===== src/rtl/regfile_pkg.sv =====
// Shared types and defaults for the context-switching register file.
package regfile_pkg;

  localparam int unsigned DEF_DATA_W     = 16;
  localparam int unsigned DEF_NREGS      = 64;
  localparam int unsigned DEF_CTX_REGS   = 15;
  localparam int unsigned DEF_ZERO_REG   = 63;
  localparam int unsigned DEF_IO_IN_REG  = 15;
  localparam int unsigned DEF_IO_OUT_REG = 16;

  typedef enum logic [1:0] {
    IDLE    = 2'd0,
    SAVE    = 2'd1,
    RESTORE = 2'd2
  } ctx_state_e;

  function automatic logic addr_in_range(input int unsigned addr, input int unsigned limit);
    return addr < limit;
  endfunction

  // Context counter needs to reach CTX_REGS; never narrower than 5 bits.
  function automatic int unsigned cnt_width(input int unsigned ctx_regs);
    int unsigned w;
    w = $clog2(ctx_regs + 1);
    return (w < 5) ? 5 : w;
  endfunction

endpackage


===== src/rtl/regfile_ctx_ctrl.sv =====
// Serial context save/restore engine: walks registers 0..CTX_REGS-1 one beat per handshake.
module ctx_stream_ctrl
  import regfile_pkg::*;
#(
  parameter int unsigned CTX_REGS = DEF_CTX_REGS,
  parameter int unsigned CNT_W    = 5
) (
  input  logic             clk,
  input  logic             rst_n,
  input  logic             save_start,
  input  logic             restore_start,
  input  logic             ctx_out_ready,
  input  logic             ctx_in_valid,
  output logic             ctx_out_valid,
  output logic             ctx_in_ready,
  output logic             busy,
  output logic             ctx_done,
  output logic             restore_we_c,
  output logic [CNT_W-1:0] cnt
);

  ctx_state_e       state;
  ctx_state_e       state_nxt;
  logic [CNT_W-1:0] cnt_nxt;
  logic             fire_c;
  logic             last_c;
  logic             valid_nxt;
  logic             ready_nxt;
  logic             busy_nxt;
  logic             done_nxt;

  assign fire_c = ((state == SAVE) && ctx_out_valid && ctx_out_ready) ||
                  ((state == RESTORE) && ctx_in_ready && ctx_in_valid);
  assign last_c = (cnt == CNT_W'(CTX_REGS - 1));

  // State register; handshake/status outputs are flops fed from next state.
  always_ff @(posedge clk or negedge rst_n) begin
    if (!rst_n) begin
      state         <= IDLE;
      cnt           <= '0;
      ctx_out_valid <= 1'b0;
      ctx_in_ready  <= 1'b0;
      busy          <= 1'b0;
      ctx_done      <= 1'b0;
    end else begin
      state         <= state_nxt;
      cnt           <= cnt_nxt;
      ctx_out_valid <= valid_nxt;
      ctx_in_ready  <= ready_nxt;
      busy          <= busy_nxt;
      ctx_done      <= done_nxt;
    end
  end

  // Next state and counter; save wins over restore when both are requested.
  always_comb begin
    state_nxt = state;
    cnt_nxt   = cnt;
    unique case (state)
      IDLE: begin
        cnt_nxt = '0;
        if (save_start)         state_nxt = SAVE;
        else if (restore_start) state_nxt = RESTORE;
      end
      SAVE, RESTORE: begin
        if (fire_c) begin
          if (last_c) begin
            state_nxt = IDLE;
            cnt_nxt   = '0;
          end else begin
            cnt_nxt = cnt + CNT_W'(1);
          end
        end
      end
      default: state_nxt = IDLE;
    endcase
  end

  always_comb begin
    valid_nxt    = 1'b0;
    ready_nxt    = 1'b0;
    busy_nxt     = 1'b0;
    done_nxt     = 1'b0;
    restore_we_c = 1'b0;
    valid_nxt    = (state_nxt == SAVE);
    ready_nxt    = (state_nxt == RESTORE);
    busy_nxt     = (state_nxt != IDLE);
    done_nxt     = fire_c && last_c;
    restore_we_c = (state == RESTORE) && ctx_in_ready && ctx_in_valid;
  end

endmodule


===== src/rtl/regfile_ctx.sv =====
// Two-read/two-write register file with zero reg, IO regs and serial context save/restore.
// Define REGFILE_BYPASS_EN to forward same-cycle accepted writes to the read ports.
module regfile_ctx
  import regfile_pkg::*;
#(
  parameter  int unsigned DATA_W     = DEF_DATA_W,
  parameter  int unsigned NREGS      = DEF_NREGS,
  parameter  int unsigned CTX_REGS   = DEF_CTX_REGS,
  parameter  int unsigned ZERO_REG   = DEF_ZERO_REG,
  parameter  int unsigned IO_IN_REG  = DEF_IO_IN_REG,
  parameter  int unsigned IO_OUT_REG = DEF_IO_OUT_REG,
  localparam int unsigned ADDR_W     = $clog2(NREGS),
  localparam int unsigned CNT_W      = cnt_width(CTX_REGS)
) (
  input  logic              clk,
  input  logic              rst_n,
  input  logic              rd1_en,
  input  logic              rd2_en,
  input  logic [ADDR_W-1:0] rd1_addr,
  input  logic [ADDR_W-1:0] rd2_addr,
  output logic [DATA_W-1:0] rd1_data,
  output logic [DATA_W-1:0] rd2_data,
  input  logic              wr1_en,
  input  logic              wr2_en,
  input  logic [ADDR_W-1:0] wr1_addr,
  input  logic [ADDR_W-1:0] wr2_addr,
  input  logic [DATA_W-1:0] wr1_data,
  input  logic [DATA_W-1:0] wr2_data,
  input  logic [DATA_W-1:0] io_in,
  output logic [DATA_W-1:0] io_out,
  input  logic              save_start,
  input  logic              restore_start,
  output logic              ctx_out_valid,
  input  logic              ctx_out_ready,
  output logic [DATA_W-1:0] ctx_out_data,
  input  logic              ctx_in_valid,
  output logic              ctx_in_ready,
  input  logic [DATA_W-1:0] ctx_in_data,
  output logic              busy,
  output logic              ctx_done,
  output logic              wr_conflict
);

  logic [DATA_W-1:0] mem [NREGS];
  logic [CNT_W-1:0]  cnt;
  logic [ADDR_W-1:0] ctx_idx;
  logic              restore_we_c;
  logic              wr1_acc_c;
  logic              wr2_acc_c;
  logic              conflict_c;
  logic [DATA_W-1:0] rd1_val_c;
  logic [DATA_W-1:0] rd2_val_c;

  function automatic logic writable(input logic [ADDR_W-1:0] a);
    return addr_in_range(32'(a), NREGS) && (32'(a) != ZERO_REG) && (32'(a) != IO_IN_REG);
  endfunction

  function automatic logic readable(input logic [ADDR_W-1:0] a);
    return addr_in_range(32'(a), NREGS) && (32'(a) != ZERO_REG);
  endfunction

  function automatic logic in_ctx(input logic [ADDR_W-1:0] a);
    return addr_in_range(32'(a), CTX_REGS);
  endfunction

  ctx_stream_ctrl #(
    .CTX_REGS (CTX_REGS),
    .CNT_W    (CNT_W)
  ) u_ctrl (
    .clk           (clk),
    .rst_n         (rst_n),
    .save_start    (save_start),
    .restore_start (restore_start),
    .ctx_out_ready (ctx_out_ready),
    .ctx_in_valid  (ctx_in_valid),
    .ctx_out_valid (ctx_out_valid),
    .ctx_in_ready  (ctx_in_ready),
    .busy          (busy),
    .ctx_done      (ctx_done),
    .restore_we_c  (restore_we_c),
    .cnt           (cnt)
  );

  assign ctx_idx      = ADDR_W'(cnt);
  assign ctx_out_data = ctx_out_valid ? mem[ctx_idx] : '0;

  // Port writes into the context window are dropped while the engine owns it.
  always_comb begin
    wr1_acc_c  = wr1_en && writable(wr1_addr) && !(busy && in_ctx(wr1_addr));
    wr2_acc_c  = wr2_en && writable(wr2_addr) && !(busy && in_ctx(wr2_addr));
    conflict_c = busy && ((wr1_en && writable(wr1_addr) && in_ctx(wr1_addr)) ||
                          (wr2_en && writable(wr2_addr) && in_ctx(wr2_addr)));
  end

  always_comb begin
    rd1_val_c = mem[rd1_addr];
    rd2_val_c = mem[rd2_addr];
`ifdef REGFILE_BYPASS_EN
    if (wr1_acc_c && (wr1_addr == rd1_addr)) rd1_val_c = wr1_data;
    if (wr2_acc_c && (wr2_addr == rd1_addr)) rd1_val_c = wr2_data;
    if (restore_we_c && (ctx_idx == rd1_addr) && (32'(ctx_idx) != IO_IN_REG)) rd1_val_c = ctx_in_data;
    if (wr1_acc_c && (wr1_addr == rd2_addr)) rd2_val_c = wr1_data;
    if (wr2_acc_c && (wr2_addr == rd2_addr)) rd2_val_c = wr2_data;
    if (restore_we_c && (ctx_idx == rd2_addr) && (32'(ctx_idx) != IO_IN_REG)) rd2_val_c = ctx_in_data;
`endif
    if (!readable(rd1_addr)) rd1_val_c = '0;
    if (!readable(rd2_addr)) rd2_val_c = '0;
  end

  // Later assignments win: port 1, port 2, restore beat, then io_in.
  always_ff @(posedge clk or negedge rst_n) begin
    if (!rst_n) begin
      for (int i = 0; i < int'(NREGS); i++) mem[i] <= '0;
    end else begin
      if (wr1_acc_c)    mem[wr1_addr] <= wr1_data;
      if (wr2_acc_c)    mem[wr2_addr] <= wr2_data;
      if (restore_we_c) mem[ctx_idx]  <= ctx_in_data;
      mem[IO_IN_REG] <= io_in;
    end
  end

  always_ff @(posedge clk or negedge rst_n) begin
    if (!rst_n) begin
      rd1_data    <= '0;
      rd2_data    <= '0;
      io_out      <= '0;
      wr_conflict <= 1'b0;
    end else begin
      if (rd1_en) rd1_data <= rd1_val_c;
      if (rd2_en) rd2_data <= rd2_val_c;
      io_out      <= mem[IO_OUT_REG];
      wr_conflict <= conflict_c;
    end
  end

endmodule


===== config.mk =====
export PLATFORM = ihp-sg13g2
export DESIGN_NAME = regfile_ctx
export DESIGN_NICKNAME = d
export VERILOG_FILES = /design/src/rtl/regfile_pkg.sv /design/src/rtl/regfile_ctx_ctrl.sv /design/src/rtl/regfile_ctx.sv
export SDC_FILE = /design/constraint.sdc
export NUM_CORES = 2
export LEC_CHECK = 0
export ABC_CLOCK_PERIOD_IN_PS = 1760
export BUFFER_PORTS_ARGS = -buffer_cell sg13g2_buf_4
export CAP_MARGIN = 30
export CORE_MARGIN = 25
export CORE_UTILIZATION = 55
export DETAILED_ROUTE_END_ITERATION = 10
export PLACE_DENSITY = 0.83
export SYNTH_ARGS = -nofsm -noshare
export SYNTH_HDL_FRONTEND = slang
export SYNTH_SLANG_ARGS = --single-unit

===== constraint.sdc =====
create_clock -name clk -period 1.76 [get_ports clk]
set_input_delay 0.088 -clock clk [delete_from_list [all_inputs] [get_ports clk]]
set_output_delay 0.088 -clock clk [all_outputs]
set_load 0.005 [all_outputs]

# After elaboration in Yosys (flattened, before gate mapping)
# Cells that the tools add are included.
dict set report totals {
  output_inout_bits 69
  inputBits 98
  register_bits 1084
}
dict set report classes {
  n_eq_ne 12
  n_bitwise 5
  muxes 32
  addsub 1
  n_reduce_logical 28
  magnitude_cmp 10
}
# op count
set op_table {}
lappend op_table {{$bwmux 1024} 3}
lappend op_table {{$mux 1024} 3}
lappend op_table {{$bmux 16 s6} 3}
lappend op_table {{$demux 16 s6} 3}
lappend op_table {{$mux 16} 12}
lappend op_table {{$ge 7x7->1 const B} 5}
lappend op_table {{$not 6->7} 4}
lappend op_table {{$ne 6x6->1 const B} 4}
lappend op_table {{$lt 7x1->1 const B} 3}
lappend op_table {{$logic_and 1x1->1} 19}
lappend op_table {{$lt 6x4->1 const B} 2}
lappend op_table {{$ne 6x4->1 const B} 2}
lappend op_table {{$mux 5} 2}
lappend op_table {{$pmux 5 s2} 1}
lappend op_table {{$mux 2} 4}
lappend op_table {{$not 5->7} 1}
lappend op_table {{$add 5x1->5 const B} 1}
lappend op_table {{$eq 5x4->1 const B} 1}
lappend op_table {{$eq 2x1->1 const B} 2}
lappend op_table {{$eq 2x2->1 const B} 2}
lappend op_table {{$pmux 2 s2} 1}
lappend op_table {{$reduce_bool 2->1} 2}
lappend op_table {{$logic_not 1->1} 2}
lappend op_table {{$logic_not 2->1} 1}
lappend op_table {{other kinds (4)} 5}

# Logic depth before layout (Yosys ltp)
dict set report depth {
  depth_word 11
  ltp_mapped 11
}

# Hierarchy
# From an unflattened synthesis, not the netlist that was laid out.
dict set report unflattened {
  hier_cells 8252
  hier_area_um2 145391.8
}
# module cells_per_inst instances area_each_um2
set by_module_without_submodules {}
lappend by_module_without_submodules {regfile_ctx 8191 1 144493.7}
lappend by_module_without_submodules {ctx_stream_ctrl 61 1 898.1}

# Worst setup path after synthesis
# No wires, ideal clock.
dict set report synth_path {
  kind {input port to flip-flop}
  from {input port rd2_addr[2]}
  to {register rd2_data[12]}
  path_buffers 4
  setup_slack_ps 452
  cell_stages 8
  t_arrival_ps 1177
  path_cell_list {buf_2 buf_8 buf_4 buf_4 mux4_1 mux4_1 o21ai_1 nand4_1}
}
dict set report synth_via {
  elab_chain_cells 5
  word_cells_on_any_way 6
}
# element line
set synth_lines {}
lappend synth_lines {{start: declaration} regfile_ctx.sv:20} ;# input logic [ADDR_W-1:0] rd2_addr,
lappend synth_lines {{$not 6->7 (implied by the code)} regfile_ctx.sv:97} ;# rd2_val_c = mem[rd2_addr];
lappend synth_lines {{$bmux 16 s6} regfile_ctx.sv:97}
lappend synth_lines {{$mux 16 (implied by the code) (2 in series)} regfile_ctx.sv:97}
lappend synth_lines {{$mux 16 *} regfile_ctx.sv:107} ;# if (!readable(rd2_addr)) rd2_val_c = '0;
lappend synth_lines {{end signal: assignment} regfile_ctx.sv:130} ;# if (rd2_en) rd2_data <= rd2_val_c;
lappend synth_lines {{end: declaration} regfile_ctx.sv:22} ;# output logic [DATA_W-1:0] rd2_data,
# Mark *: on every way between the ends. The rest lies on a longest branch, timed or not. The select of a mux whose other input is x is not followed.
# A chain may end at the register's enable or synchronous reset.

# Final worst setup path
dict set report layout_path {
  from {register u_ctrl.cnt[0]}
  to {output port ctx_out_data[14]}
}
dict set report layout_via {
  elab_chain_cells 5
}
# element line
set layout_lines {}
lappend layout_lines {{start: declaration} regfile_ctx_ctrl.sv:19} ;# output logic [CNT_W-1:0] cnt
lappend layout_lines {{start signal: assignment} regfile_ctx_ctrl.sv:47} ;# cnt <= cnt_nxt;
lappend layout_lines {{$not 5->7 (implied by the code)} regfile_ctx.sv:85} ;# assign ctx_out_data = ctx_out_valid ? mem[ctx_idx] : '0;
lappend layout_lines {{$bmux 16 s6} regfile_ctx.sv:85}
lappend layout_lines {{$mux 16 (implied by the code) (2 in series)} regfile_ctx.sv:85}
lappend layout_lines {{$mux 16} regfile_ctx.sv:85}
lappend layout_lines {{end: declaration} regfile_ctx.sv:35} ;# output logic [DATA_W-1:0] ctx_out_data,
# Every way passes these cells. The select of a mux whose other input is x is not followed.

==> impl_summary.txt <==
----------------------------------------------------
[Outcome]
  Outcome ... finished, violations left
  Violated checks ... max-fanout violations, negative setup slack

[Placement]
  Post-detailed-placement cell area ... between 0.15 and 0.2 mm2
  Count of buffers from port buffering ... 166
  Post-DP HPWL ... ~380000 um
  Global placement routability congestion ... 0.729

[Finish]
  Commonest cells after routing, fill and taps aside ... sg13g2_mux2_1 (1525), sg13g2_buf_1 (1134), sg13g2_dfrbpq_1 (1063)
  Layout overhead on the synthesized area ... 11.9%
  Layout Nets ... about 8700
  Commonest non-fill, non-tap cell in the layout ... sg13g2_mux2_1
  Proportion of layout cells with a drive suffix above 1 ... 13.3%
  Final non-filler cell area ... between 0.15 and 0.2 mm2

[Worst setup path]
  Critical path startpoint category ... register
  Max Fanout on Critical Path ... 7
  Crit path capture type ... output pin
  Required @ worst endpoint ... around 1700 ps
  Critical Path AT ... approximately 2100 ps
  Critical path class ... reg -> out

[Global route]
  Number of antenna violations at the first check in global routing ... 0
  Largest net degree at the start of global routing ... 17
  Number of global-route vias before repair ... a little over 70000
  Global-route usage over all layers ... slightly below 20%
  Overflow after GRT ... 0
  Wire length of the first global-routing pass ... 687000 um

[Yosys]
  Post-synthesis sequential area ratio ... between 30% and 40%
  Simple-gate portion of the synthesized area ... 9.53%
  Multiplexer fraction of the synthesized cell area ... between 30% and 40%
  Synthesized cell area ... between 0.1 and 0.15 mm2
  Synth top area share ... between 30% and 40%
  Post-synthesis compound-gate area fraction ... between 8 and 9%
  Syn Nets ... ~8000
  Area contributors post-synth ... sg13g2_dfrbpq_1 (36%), sg13g2_mux2_1 (19%), sg13g2_mux4_1 (17%), sg13g2_o21ai_1 (4.1%), sg13g2_buf_1 (4.0%)
  Leading area contributor after synthesis ... sg13g2_dfrbpq_1
  Largest family of logic cells by synthesized area ... multiplexers
  Number of unique standard cell types used by synthesis ... 35
  Xor/xnor cell area share of the yosys netlist ... 0.00993%
  Post-synthesis area per instance ... 18.6 um2
  Instance count of the mapped netlist ... roughly 8000
  Flip-flop and latch count after synthesis ... between 1000 and 1500
  Number of warnings issued by yosys ... 1

[Die]
  Initial core utilization ... 55.2%
  Number of well taps ... 0
  Io pins ... 167
  Floorplan die width ... around 570 um
  DIE HEIGHT ... 566 um
  Number of rows created at floorplan ... 136
  Area enclosed by the die boundary ... 0.320 mm2
  Core region area ... roughly 0.26 mm2

[Clock tree]
  Bufs on Longest Clock Path ... 4
  Clock latency at the later pin of the worst-skew pair ... about 450 ps
  Total number of H-tree levels ... 5
  Clk sinks ... about 1100
  Clk slew on worst S/H paths ... 30 ps
  Master cell of the clock root buffer ... sg13g2_buf_16
  CTS tree ... done
  Number of buffers inserted during clock tree synthesis ... about 180

[Timing]
  Max Clk Rate ... between 0.4 and 0.5 GHz
  Worst-Margin Slew ... between 600 and 700 ps
  Number of max-fanout violations in the final report ... 3
  Setup_tns ... -5110 ps
  Worst slew margin relative to its limit ... approximately 73%
  Post-layout worst setup margin ... -444 ps
  Clock period minus worst slack ... approximately 2200 ps
  Final worst path period share ... 125%
  Final setup violation count ... 38
  Total count of max-transition violations in the final report ... 0
  Final Skew ... roughly 26 ps
  RSZ-0062 raised after global routing ... true
  Hold Fails Final Rpt ... 0

[Detailed routing]
  Remaining DRCs ... 0
  Routed Antenna Nets ... 0
  Number of DRC markers after the initial detailed-route iteration ... 10600
  Highest Signal Layer ... Metal5
  Length of routed wiring on Metal2 ... roughly 190000 um
  Via density per instance ... 9.01
  Metal3 wire length ... slightly above 200000 um
  Routed WL ... 508000 um
  Routed length per instance ... 58.7 um
  Vias ... around 78000
  Metal4 WL post-DR ... between 90000 and 100000 um
  Detailed-routing iteration count for the pre-antenna-repair pass ... 5

[Power and ir drop]
  Maximum ir drop on the vdd rail ... approximately 9.4 mV
  Power density relative to cell area ... ~560 mW/mm2
  Static Leakage ... 7860 nW

[Job]
  Max-capacitance violation count ... 0

[Min path]
  Type of the tightest min-delay check ... in -> reg

----------------------------------------------------
==> per-layer routing <==
layer / vias to the layer above / global-route usage (%)
Metal4: 1262 / 7.77
Metal5: - / 2.05
Metal3: 9330 / 28.9
Metal1: 30900 / -
Metal2: 36500 / 41.0
==> worst paths after layout <==
kind / startpoint / endpoint / slack [ps] / cells after the start
worst max register to register: u_ctrl.cnt[0]$_DFFE_PN0P_ / mem[643]$_DFF_PN0_ / -60 / 11
worst max-delay path: u_ctrl.cnt[0]$_DFFE_PN0P_ / ctx_out_data[14] / -440 / 9
worst min register to register: mem[764]$_DFF_PN0_ / io_out[12]$_DFF_PN0_ / 300 / 0
min in group asynchronous: rst_n / mem[452]$_DFF_PN0_ / 370 / 3
worst min-delay path: wr2_data[4] / mem[932]$_DFF_PN0_ / 70 / 3
max in group asynchronous: rst_n / mem[611]$_DFF_PN0_ / 640 / 6
==> repair_timing <==
| item | 4_1_cts | 5_1_grt |
|---|---|---|
| hold buffers | 65 | 1 |
| resized for setup | 33 | 62 |
| pin swaps | 23 | 27 |
| setup buffers | 8 | 13 |
| cloned | 0 | 0 |
| endpoints found under the setup margin | 37 | 248 |
| endpoints found under the hold margin | 265 | 2 |
==> synthesized netlist by cell type, drive strengths merged <==
library cell,count
xnor2,1
nor2b,212
nor3,30
dfrbpq,1066
a21o,14
nand3,78
nand2b,146
buf,1548
and2,61
or3,6
mux2,1525
nand2,599
a221oi,42
and3,11
nand4,46
nor4,18
o21ai,664
or4,4
and4,2
a21oi,487
nor2,450
inv,38
nand3b,17
or2,30
a22oi,136
mux4,641
==> flip-flops by register name, indices dropped and copies added, names as in the netlist <==
signal,flops
mem,1008
u_ctrl.ctx_in_ready,1
rd1_data,16
wr_conflict,1
u_ctrl.state,1
u_ctrl.busy,1
io_out,16
u_ctrl.ctx_done,1
u_ctrl.cnt,5
rd2_data,16
==> where the power goes <==
part           total, W  internal (W)  switching (W)
Clock            0.0241        0.0157        0.00836
Sequential       0.0431        0.0392        0.00394
Combinational    0.0239        0.0129         0.0111
==> critical path, cell delays in order (launching register included) <==
cell             delay, ps
sg13g2_dfrbpq_2        250
sg13g2_buf_16          120
sg13g2_buf_16           90
sg13g2_buf_2            90
sg13g2_mux4_1          230
sg13g2_a22oi_1         190
sg13g2_nand4_1         370
sg13g2_buf_4           170
sg13g2_and2_1           80
sg13g2_buf_4            80
==> final cells by class <==
type	instances	area [um2]
clock buffer	190	8620
fill	11500	101000
inverter	38	212
multi-input combinational	5220	78800
antenna	8	43.5
timing repair buffer	2135	23800
sequential	1066	52200
==> per-stage QoR <==
stage	utilization, %	std cells	setup WS, ps	hold slack, ps	total power (W)
CTS	61.6	8635	-449	6.52	0.0886
global placement	57.8	8372	-142	180	0.0634
global route	61.8	8649	-534	10.2	0.0920
floorplan	-	7872	452	120	0.0562
detailed placement	57.8	8374	-202	181	0.0644
finish	61.8	8657	-444	74.4	0.0911
==> cell families after synthesis <==
logic type,count (synthesis)
AOI/OAI and AO/OA,1343
xor gates and xnor gates,1
buffers and inverters,1586
DFF,1066
muxes,2166
and+or+nand+nor,1710
(Power assumes the default switching activity.)
